--- src/rtl/initval_arb_pkg.sv ---
// initval_arb_pkg
//   Shared types and helpers for the initval_arb round-robin arbiter.
//   - state_t        : arbiter FSM states (two-bit encoding)
//   - LAST_SEL_INIT  : value of last_sel out of reset / power-on, so that
//                      requester 0 wins the first contest
//   - rr_win()       : two-way round-robin winner selection
package initval_arb_pkg;

  typedef enum logic [1:0] {
    IDLE    = 2'd0,
    GRANT   = 2'd1,
    RELEASE = 2'd2
  } state_t;

  localparam logic LAST_SEL_INIT = 1'b1;

  // A lone requester always wins; on a tie the requester that did not
  // win last time gets the grant.
  function automatic logic rr_win(input logic [1:0] req, input logic last_sel);
    if (req == 2'b11) begin
      return ~last_sel;
    end
    return req[1];
  endfunction

endpackage

--- src/rtl/initval_arb_pick.sv ---
// rr_pick2
//   Combinational two-way round-robin picker.
//   Ports:
//     req      in  2  request vector
//     last_sel in  1  index of the previous winner
//     win      out 1  index of the winner (meaningful when valid)
//     valid    out 1  at least one request present
module rr_pick2
  import initval_arb_pkg::*;
(
  input  logic [1:0] req,
  input  logic       last_sel,
  output logic       win,
  output logic       valid
);

  assign win   = rr_win(req, last_sel);
  assign valid = |req;

endmodule

--- src/rtl/initval_arb.sv ---
// initval_arb
//   Two-requester round-robin arbiter owning the shared result register foo.
//   The upper half of foo is registered from the granted requester's data on
//   every GRANT cycle; the lower half is a combinational pass-through of the
//   granted data and reads zero whenever no grant is active.
//   Every grant is followed by one RELEASE cycle, so grants are never
//   back-to-back. State registers carry declared initial values equal to
//   their reset values, making power-on and post-reset behaviour identical.
//   Ports:
//     clk      in  1  clock, all state updates on posedge
//     rst      in  1  synchronous reset, active-high
//     req      in  2  level request per requester
//     data0    in  W  requester 0 data
//     data1    in  W  requester 1 data
//     gnt      out 2  one-hot grant (registered)
//     busy     out 1  high whenever the arbiter is not IDLE
//     last_sel out 1  index of the most recent grant winner
//     foo      out W  shared result: [W-1:H] registered, [H-1:0] combinational
module initval_arb
  import initval_arb_pkg::*;
#(
  parameter int W    = 4,
  parameter int HOLD = 2
) (
  input  logic         clk,
  input  logic         rst,
  input  logic [1:0]   req,
  input  logic [W-1:0] data0,
  input  logic [W-1:0] data1,
  output logic [1:0]   gnt,
  output logic         busy,
  output logic         last_sel,
  output logic [W-1:0] foo
);

  localparam int H     = W / 2;
  localparam int CNT_W = (HOLD > 1) ? $clog2(HOLD) : 1;
  localparam logic [CNT_W-1:0] CNT_LOAD = CNT_W'(HOLD - 1);
  localparam logic [CNT_W-1:0] CNT_ONE  = CNT_W'(1);

  state_t           state_q = IDLE;
  logic [1:0]       gnt_q   = 2'b00;
  logic [CNT_W-1:0] cnt_q   = '0;
  logic             last_q  = LAST_SEL_INIT;
  logic [W-1:H]     hi_q    = '0;

  state_t           state_d;
  logic [1:0]       gnt_d;
  logic [CNT_W-1:0] cnt_d;
  logic             last_d;
  logic [W-1:H]     hi_d;

  logic             win;
  logic             valid;
  logic [W-1:0]     data_sel;
  logic             gnt_req;

  rr_pick2 u_pick (
    .req      (req),
    .last_sel (last_q),
    .win      (win),
    .valid    (valid)
  );

  assign data_sel = gnt_q[1] ? data1 : data0;
  // Granted requester is still asking for the bus.
  assign gnt_req  = |(gnt_q & req);

  // Next-state logic
  always_comb begin
    state_d = state_q;
    gnt_d   = gnt_q;
    cnt_d   = cnt_q;
    last_d  = last_q;
    hi_d    = hi_q;
    unique case (state_q)
      IDLE: begin
        if (valid) begin
          state_d = GRANT;
          gnt_d   = win ? 2'b10 : 2'b01;
          last_d  = win;
          cnt_d   = CNT_LOAD;
        end
      end
      GRANT: begin
        hi_d = data_sel[W-1:H];
        if ((cnt_q == '0) || !gnt_req) begin
          state_d = RELEASE;
          gnt_d   = 2'b00;
        end else begin
          cnt_d = cnt_q - CNT_ONE;
        end
      end
      RELEASE: begin
        state_d = IDLE;
      end
      default: begin
        state_d = IDLE;
        gnt_d   = 2'b00;
      end
    endcase
  end

  // State register
  always_ff @(posedge clk) begin
    if (rst) begin
      state_q <= IDLE;
      gnt_q   <= 2'b00;
      cnt_q   <= '0;
      last_q  <= LAST_SEL_INIT;
      hi_q    <= '0;
    end else begin
      state_q <= state_d;
      gnt_q   <= gnt_d;
      cnt_q   <= cnt_d;
      last_q  <= last_d;
      hi_q    <= hi_d;
    end
  end

  // Outputs
  always_comb begin
    busy     = (state_q != IDLE);
    gnt      = gnt_q;
    last_sel = last_q;
    foo      = {hi_q, (gnt_q != 2'b00) ? data_sel[H-1:0] : {H{1'b0}}};
  end

  a_gnt_onehot: assert property (@(posedge clk) $onehot0(gnt_q));
  a_lo_zero:    assert property (@(posedge clk) (gnt_q == 2'b00) |-> (foo[H-1:0] == {H{1'b0}}));
  a_lo_pass:    assert property (@(posedge clk) (state_q == GRANT) |-> (foo[H-1:0] == data_sel[H-1:0]));
  a_busy:       assert property (@(posedge clk) busy == (state_q != IDLE));

endmodule

--- config.mk ---
export PLATFORM = ihp-sg13g2
export DESIGN_NAME = initval_arb
export DESIGN_NICKNAME = d
export VERILOG_FILES = /design/src/rtl/initval_arb_pkg.sv /design/src/rtl/initval_arb_pick.sv /design/src/rtl/initval_arb.sv
export SDC_FILE = /design/constraint.sdc
export NUM_CORES = 1
export LEC_CHECK = 0
export ABC_AREA = 1
export BUFFER_PORTS_ARGS = -buffer_cell sg13g2_buf_2
export CORE_AREA = 20 20 83 86
export DETAILED_ROUTE_END_ITERATION = 12
export DIE_AREA = 0 0 103 106
export MAX_ROUTING_LAYER = Metal4
export PLACE_DENSITY_LB_ADDON = 0.25
export SYNTH_ARGS = -nofsm -noshare
export SYNTH_HDL_FRONTEND = slang
export SYNTH_SLANG_ARGS = --single-unit
--- constraint.sdc ---
create_clock -name clk -period 1 [get_ports clk]
set_clock_uncertainty 0.1 [all_clocks]
set_input_delay 0.05 -clock clk [delete_from_list [all_inputs] [get_ports clk]]
set_output_delay 0.05 -clock clk [all_outputs]
set_load 0.01 [all_outputs]
==> impl_metrics.csv, run 1 <==
group,metric,value,unit
critical_path,timing.rr.start,"state_q[1]$_SDFFE_PP0P_",
die,ioPinCount,20,
critical_path,start_kind,"flop",
yosys,yosys.cell_types.count,14,
critical_path,crit_family,"buffers and inverters",
detailed_routing,detail_route.first_pass.iterations,2,
sta,tightestPinTransition,0.126,ns
critical_path,critical_path_peak_fanout,6,
placement,io_buffers,19,
yosys,yosys_warnings,1,
detailed_routing,wl_metal3,804,um
global_routing,grtUsageTotal,0.0356,
pwr,powerDensity,660,nW/um^2
clock_network,cts.sinks,8,
detailed_routing,viasPerCell,4.52,
critical_path,cp_cell_sequence,"inv_1 -> nand3_1 -> o21ai_1 -> buf_2",
detailed_routing,metal4_length,0,um
yosys,yosysSeqAreaShare,0.491,
pwr,vdd_drop_max,4060,uV
min_path,hold_path_class,"in -> reg",
yosys,ys_top_cells_by_area,"dfrbpq_1 49%, nand2_1 8.2%, nand2_2 8.2%, inv_1 6.8%, a21oi_1 6.8%",
min_path,holdCritStartpoint,"data1[2]",
yosys,yosysTopAreaCellShare,0.491,
global_routing,antenna_found_initial,0,
sta,layout_min_cycle_time,0.926,ns
detailed_routing,wirelength_metal2,933,um
yosys,synth_area_per_cell,14.8,um^2
clock_network,clk_pin_slew,0.05,ns
global_routing,grt_pass1_vias,453,
clock_network,cts_tree,"built",
sta,setup_viol,0,
sta,setup_tns,0,ns
critical_path,rrSetupSlack,0.14,ns
detailed_routing,final_antenna_net_count,0,
critical_path,rr_worst_depth,7,
min_path,worstHoldEndpoint,"hi_q[2]$_SDFFE_PP0P_",
detailed_routing,drt_iter0_drc,23,
sta,slew_violations,0,
critical_path,critical_path_buf_inv_count,2,
placement,hpwl,1480,um
clock_network,cts_resized,0,
yosys,yosys_most_used_dff,"dfrbpq_1",
critical_path,required,0.85,ns
die,die_h,106,um
sta,slew_headroom,0.950,
yosys,synth_area,798,um^2
global_routing,grt_max_degree,9,
critical_path,slowest_stage,"dfrbpq_1",
clock_network,clkLatencyLatePin,0.16,ns
critical_path,criticalPathCategory,"reg -> out",
sta,drv_fanout,0,
final_layout,insertedDiodeCount,0,
global_routing,grt_pass1_wl,2790,um
sta,finalCritPeriodShare,0.926,
die,taps,0,
clock_network,ctsLongestPathBuffers,2,
final_layout,areaGrowthSynthToFinish,37.5,%
placement,gp_congestion,0.621,
sta,fmax,1.08,GHz
clock_network,ctsHtreeMaxLevel,1,
clock_network,postCtsSetupRepairBufs,0,
die,rows,16,
detailed_routing,drc,0,
critical_path,crit_arrival,0.78,ns
yosys,synth-seq-cells,8,
die,initial_core_util,0.212,
critical_path,endpoint_kind,"primary output",
pwr,power.total,725,uW
clock_network,cts_buffers,3,
clock_network,cts-root-buf,"buf_2",
yosys,synth_cells,54,
critical_path,regToRegEndpoint,"gnt[1]$_SDFFE_PP0P_",
die,die_area,10900,um^2
detailed_routing,wirelength,1740,um
status,outcome,"finished clean",
pwr,p_leak,171,nW
final_layout,drive_gt1_frac,0.384,
global_routing,overflow,0,
die,coreArea,3770,um^2
detailed_routing,routedWlPerCell,20.2,um
min_path,hold_depth,3,
final_layout,nets,100,
detailed_routing,vias,389,
sta,rsz0062_at_grt,"no",
yosys,netlist.top_cell.by_area,"dfrbpq_1",
die,die_w,103,um
sta,hold_viol_final,0,
critical_path,critPathMaxStageDelay,0.23,ns
job,drv_cap,0,
worst max path at each step:
stage                            startpoint                  end  slack, ns  depth (start not counted)
finish                  gnt[1]$_SDFFE_PP0P_               foo[1]       0.07                          4
global route            gnt[1]$_SDFFE_PP0P_               foo[0]      0.006                          4
CTS                     gnt[1]$_SDFFE_PP0P_               foo[1]       0.05                          4
detailed placement  state_q[1]$_SDFFE_PP0P_  gnt[1]$_SDFFE_PP0P_       0.15                          7
global placement    state_q[1]$_SDFFE_PP0P_  gnt[0]$_SDFFE_PP0P_       0.16                          7
floorplan               gnt[1]$_SDFFE_PP0P_  gnt[1]$_SDFFE_PP0P_       0.21                          6
repair_timing:
item | 4_1_cts | 5_1_grt
setup endpoints to repair | 0 | 0
endpoints found under the hold margin | 6 | 0
hold buffers | 3 | 0
synthesized netlist by cell type, types with 2 or more instances:
master	n
nand2_1	9
a21oi_2	3
inv_1	10
dfrbpq_1	8
nand2_2	6
a21oi_1	6
o21ai_1	3
nand3_1	2
a221oi_1	2
worst reg2reg max path, delay by kind of cell (launching register included):
family                 cells  stage delay (ns)
AOI/OAI and AO/OA          1             0.06
buffers and inverters      1             0.04
and+or+nand+nor            5             0.35
DFF                        1             0.20
state kept, by name, indices dropped and copies added, names as in the netlist:
name / flops
state_q: 2
cnt_q: 1
hi_q: 2
last_sel: 1
gnt: 2
power by group:
group          switching [mW]  internal (mW)
Sequential             0.0133          0.463
Clock                  0.0706         0.0594
Combinational          0.0614         0.0565
cell families after synthesis:
kind of cell	synth area share
buffers and inverters	0.0818
AO/OA/AOI/OAI	0.193
AND/OR/NAND/NOR	0.225
other	0.00909
flip-flops	0.491
routing by layer:
layer,track usage,part of all wire
Metal5,-,0
Metal3,0.0444,0.46
Metal2,0.0589,0.54
Metal4,0,0
area by class of cell:
type	count	area [um^2]
clock buffers	3	27.2
fillers	265	2680
inverters	11	65.3
multi-input cells	34	334
flip-flops and latches	8	392
tie cells	8	58.1
repair buffers	22	221
metrics by stage:
stage          area (um^2)  std cells  hold slack, ns  setup WS, ns  utilization
2_1_floorplan          849         61       -0.000103         0.214            -
3_3_place_gp          1020         80           0.144         0.162        0.271
3_5_place_dp          1020         80           0.145         0.151        0.271
4_1_cts               1100         86          0.0155        0.0532        0.291
5_1_grt               1100         86          0.0198       0.00583        0.291
6_report              1100         86          0.0229        0.0735        0.291
placed cells by master, fill, tap and decap left out:
cell type and count:
nand2b_1 1, a221oi_1 2, nand2_2 6, dfrbpq_1 8
dlygate4sd3_1 3, a21oi_2 3, nand3_1 2, nor2b_2 1
nor3_1 1, inv_1 10, o21ai_1 3, nand2_1 9
tiehi 8, inv_4 1, buf_2 22, a21oi_1 6
Note: power is estimated with default switching activity, not from simulation.
==> run 2: changes to the inputs <==
- MAX_ROUTING_LAYER: Metal4 -> not set
==> run 2 against run 1 <==
Net effect: routed wire length decreased by 0.35%; critical path type unchanged; sequential share of layout area unchanged; die area unchanged; maximum frequency increased by 0.13%; flip-flop and latch count unchanged; non-clock buffer count unchanged; combinational power about the same; final area unchanged; power about the same; worst setup slack improved by 0.0012 ns; clock power about the same; worst hold slack improved by 0.00088 ns.
==> impl_metrics.csv, run 2 (synthesized netlist as in run 1, its figures left out) <==
group,metric,value,unit
status,outcome,"finished clean",
pwr,p_leak,171,nW
clock_network,ctsLongestPathBuffers,2,
critical_path,rr_worst_depth,7,
clock_network,cts_tree,"built",
detailed_routing,final_antenna_net_count,0,
die,die_w,103,um
sta,finalCritPeriodShare,0.925,
clock_network,hold_buffers,3,
die,coreArea,3770,um^2
global_routing,grt_pass1_wl,2790,um
die,initial_core_util,0.212,
sta,setup_viol,0,
sta,drv_fanout,0,
clock_network,cts_buffers,3,
min_path,holdCritStartpoint,"data1[2]",
detailed_routing,detail_route.first_pass.iterations,2,
critical_path,endpoint_kind,"primary output",
min_path,hold_path_class,"in -> reg",
sta,rsz0062_at_grt,"no",
critical_path,criticalPathCategory,"reg -> out",
global_routing,antenna_found_initial,0,
min_path,hold_depth,3,
final_layout,insertedDiodeCount,0,
final_layout,areaGrowthSynthToFinish,37.5,%
pwr,power.total,724,uW
sta,slew_violations,0,
clock_network,postCtsSetupRepairBufs,0,
global_routing,overflow,0,
critical_path,required,0.85,ns
pwr,powerDensity,660,nW/um^2
placement,gp_congestion,0.500,
sta,hold_viol_final,0,
final_layout,nets,100,
sta,tightestPinTransition,0.125,ns
sta,layout_min_cycle_time,0.925,ns
die,rows,16,
final_layout,final_common_cell,"buf_2",
detailed_routing,wirelength,1730,um
sta,fmax,1.08,GHz
critical_path,start_kind,"flop",
die,die_h,106,um
clock_network,cts-root-buf,"buf_2",
sta,slew_headroom,0.950,
die,die_area,10900,um^2
critical_path,crit_arrival,0.78,ns
clock_network,cts.sinks,8,
detailed_routing,routedWlPerCell,20.1,um
placement,hpwl,1480,um
global_routing,grtUsageTotal,0.0253,
die,ioPinCount,20,
critical_path,critical_path_peak_fanout,6,
global_routing,grt_pass1_vias,450,
critical_path,timing.rr.start,"state_q[1]$_SDFFE_PP0P_",
detailed_routing,drc,0,
clock_network,clk_pin_slew,0.05,ns
critical_path,startpoint,"gnt[1]$_SDFFE_PP0P_",
pwr,vdd_drop_max,4060,uV
clock_network,clkLatencyLatePin,0.16,ns
detailed_routing,drt_iter0_drc,27,
job,drv_cap,0,
sta,setup_tns,0,ns
clock_network,ctsHtreeMaxLevel,1,
clock_network,cts_resized,0,
detailed_routing,vias,396,
critical_path,rrSetupSlack,0.14,ns
global_routing,grt_max_degree,9,
final_layout,drive_gt1_frac,0.384,
placement,io_buffers,19,
final_layout,layout_common_cells,"22 x buf_2, 10 x inv_1, 9 x nand2_1",
die,taps,0,
detailed_routing,viasPerCell,4.60,
[run 2: cell counts in the layout (fill, tap and decap cells not counted)]
No cell type changed its count.
[run 2: worst max-delay path: stages (launching register included)]
cell	delay, ns
dfrbpq_1	0.23
inv_1	0.13
nand3_1	0.09
o21ai_1	0.06
buf_2	0.11
[run 2: worst paths after layout]
path                          end
max                        foo[1]
max reg2reg   gnt[1]$_SDFFE_PP0P_
min reg2reg  hi_q[2]$_SDFFE_PP0P_
min          hi_q[2]$_SDFFE_PP0P_
[run 2: layout make-up]
type | count | area, um^2
inverters | 11 | 65.3
fillers | 265 | 2680
tie cells | 8 | 58.1
flip-flops and latches | 8 | 392
clock buffers | 3 | 27.2
repair buffers | 22 | 221
multi-input cells | 34 | 334
[run 2: metrics by stage]
stage / util / setup WS [ns] / hold slack, ns / cells / instance area [um^2]
3_5_place_dp: 0.271 / 0.151 / 0.145 / 80 / 1020
6_report: 0.291 / 0.0747 / 0.0237 / 86 / 1100
5_1_grt: 0.291 / 0.00567 / 0.0198 / 86 / 1100
3_3_place_gp: 0.271 / 0.162 / 0.144 / 80 / 1020
2_1_floorplan: - / 0.214 / -0.000103 / 61 / 849
4_1_cts: 0.291 / 0.0532 / 0.0155 / 86 / 1100
[run 2: power by group]
group / switching, mW / internal (mW)
Clock: 0.0698 / 0.0594
Sequential: 0.0137 / 0.463
Combinational: 0.0614 / 0.0565
[run 2: layer usage]
layer | track usage | wire (um)
Metal2 | 0.0589 | 931
Metal5 | 0 | 0
Metal4 | 0 | 0
Metal3 | 0.0444 | 800
==> run 3: changes to the inputs <==
==> constraint.sdc (replaced) <==
create_clock -name clk -period 0.89 [get_ports clk]
set_clock_uncertainty 0.1 [all_clocks]
set_input_delay 0.0445 -clock clk [delete_from_list [all_inputs] [get_ports clk]]
set_output_delay 0.0445 -clock clk [all_outputs]
set_load 0.02 [all_outputs]
==> run 3 against run 2 <==
Net effect: die area is the same; worst hold slack lost 0.0092 ns; count of clock-buffer cells in the layout is the same; critical path type unchanged; final area grew 5.6%; utilization grew 1.6 points; critical path depth is the same; combinational power grew 38%; clock power grew 8%; highest routed layer is now Metal4.
==> impl_metrics.csv, run 3 (synthesized netlist as in run 1, its figures left out) <==
group,metric,value,unit
status,outcome,"finished clean",
critical_path,required,0.75,ns
critical_path,rr_worst_depth,5,
global_routing,grt_max_degree,9,
clock_network,cts.sinks,8,
critical_path,start_kind,"flop",
clock_network,cts_tree,"built",
pwr,powerDensity,724,nW/um^2
detailed_routing,drt_iter0_drc,19,
die,ioPinCount,20,
global_routing,grt_pass1_vias,485,
sta,fmax,1.23,GHz
final_layout,insertedDiodeCount,0,
min_path,worstHoldEndpoint,"hi_q[3]$_SDFFE_PP0P_",
min_path,hold_path_class,"in -> reg",
final_layout,drive_gt1_frac,0.444,
detailed_routing,metal4_length,11,um
detailed_routing,vias,418,
clock_network,cts-root-buf,"buf_2",
die,taps,0,
critical_path,rrSetupSlack,0.09,ns
sta,setup_tns,0,ns
min_path,holdCritStartpoint,"data0[3]",
detailed_routing,final_antenna_net_count,0,
global_routing,overflow,0,
placement,hpwl,1500,um
job,drv_cap,0,
die,coreArea,3770,um^2
sta,tightestPinTransition,0.103,ns
clock_network,clk_pin_slew,0.05,ns
global_routing,antenna_found_initial,0,
pwr,vdd_drop_max,5590,uV
placement,placed_area,1040,um^2
critical_path,endpoint_kind,"primary output",
sta,rsz0062_at_grt,"no",
final_layout,areaGrowthSynthToFinish,45.2,%
sta,setup_ws,0.0776,ns
critical_path,critical_path_peak_fanout,4,
detailed_routing,routedWlPerCell,19.3,um
detailed_routing,wl_metal3,785,um
critical_path,crit_arrival,0.67,ns
die,rows,16,
clock_network,ctsHtreeMaxLevel,1,
sta,finalCritPeriodShare,0.913,
global_routing,grtUsageTotal,0.0256,
detailed_routing,viasPerCell,4.64,
placement,place_ws,0.0519,ns
pwr,power.total,839,uW
sta,setup_viol,0,
detailed_routing,detail_route.first_pass.iterations,2,
clock_network,ctsLongestPathBuffers,2,
critical_path,timing.rr.start,"state_q[0]$_SDFFE_PP0P_",
global_routing,grt_pass1_wl,2880,um
placement,io_buffers,19,
pwr,p_leak,166,nW
clock_network,cts_buffers,3,
die,die_area,10900,um^2
die,die_h,106,um
critical_path,regToRegEndpoint,"gnt[0]$_SDFFE_PP0P_",
final_layout,nets,104,
sta,hold_viol_final,0,
sta,layout_min_cycle_time,0.812,ns
sta,drv_fanout,0,
die,initial_core_util,0.212,
sta,slew_violations,0,
final_layout,final_common_cell,"buf_2",
placement,gp_congestion,0.499,
die,die_w,103,um
sta,slew_headroom,0.959,
detailed_routing,wirelength_metal2,938,um
critical_path,criticalPathCategory,"reg -> out",
clock_network,clkLatencyLatePin,0.15,ns
detailed_routing,drc,0,
final_layout,post-route-cell-area,1160,um^2
final_layout,layout_common_cells,"22 x buf_2, 8 x nand2_1, 8 x inv_1, 8 x tiehi, 7 x nand2_2",
final_layout,fin_util,0.307,
min_path,hold_depth,3,
detailed_routing,wirelength,1740,um
==> run 3: cell types whose count changed in the layout (fill, tap and decap cells not counted) <==
cell,change
dfrbpq_1,-2
a21oi_2,+1
nand2_1,-1
buf_1,+3
inv_2,+2
dfrbpq_2,+2
nand2_2,+1
a21oi_1,-1
buf_8,+1
inv_1,-2
==> run 3: cell type report <==
class                      count  area, um^2
timing repair buffer          26         267
sequential                     8         396
fill                         273        2610
tie                            8        58.1
multi-input combinational     34         343
inverter                      11        68.9
clock buffer                   3        27.2
==> run 3: per-stage QoR <==
| stage | instances | hold WS (ns) |
|---|---|---|
| final | 90 | 0.0145 |
| after global routing | 90 | 0.0176 |
| after CTS | 88 | 0.00964 |
| after detailed placement | 82 | 0.136 |
| after global placement | 82 | 0.139 |
| after floorplan | 61 | -0.00560 |
==> run 3: where the power goes <==
part / total (mW) / switching [mW] / internal [mW]
Sequential: 0.536 / 0.0137 / 0.523
Clock: 0.139 / 0.0728 / 0.0665
Combinational: 0.163 / 0.0875 / 0.0757
==> run 3: worst max-delay path, cell delays in order, from the launching register on <==
cell and delay, ns:
dfrbpq_2 0.20, buf_8 0.07, nand3_1 0.07, o21ai_1 0.05, buf_2 0.12
==> run 3: worst max-delay path by stage <==
stage | startpoint | end
after floorplan | gnt[1]$_SDFFE_PP0P_ | gnt[1]$_SDFFE_PP0P_
after global placement | gnt[1]$_SDFFE_PP0P_ | gnt[0]$_SDFFE_PP0P_
after detailed placement | gnt[1]$_SDFFE_PP0P_ | gnt[0]$_SDFFE_PP0P_
after CTS | gnt[1]$_SDFFE_PP0P_ | foo[1]
after global routing | gnt[1]$_SDFFE_PP0P_ | foo[0]
final | gnt[0]$_SDFFE_PP0P_ | foo[1]
==> run 3: timing repair <==
action	in CTS	in global routing
hold endpoints to repair	6	0
hold buffers	3	0
setup buffers	0	2
setup endpoints to repair	2	5
resized for setup	1	7
pin swaps	0	0
cloned	0	0
==> run 3: routing by layer <==
metal   vias up  track usage  share of wire
Metal5        -            0              0
Metal4        0            0         0.0063
Metal3        5       0.0431           0.45
Metal2      167       0.0621           0.54
Metal1      246            -              -
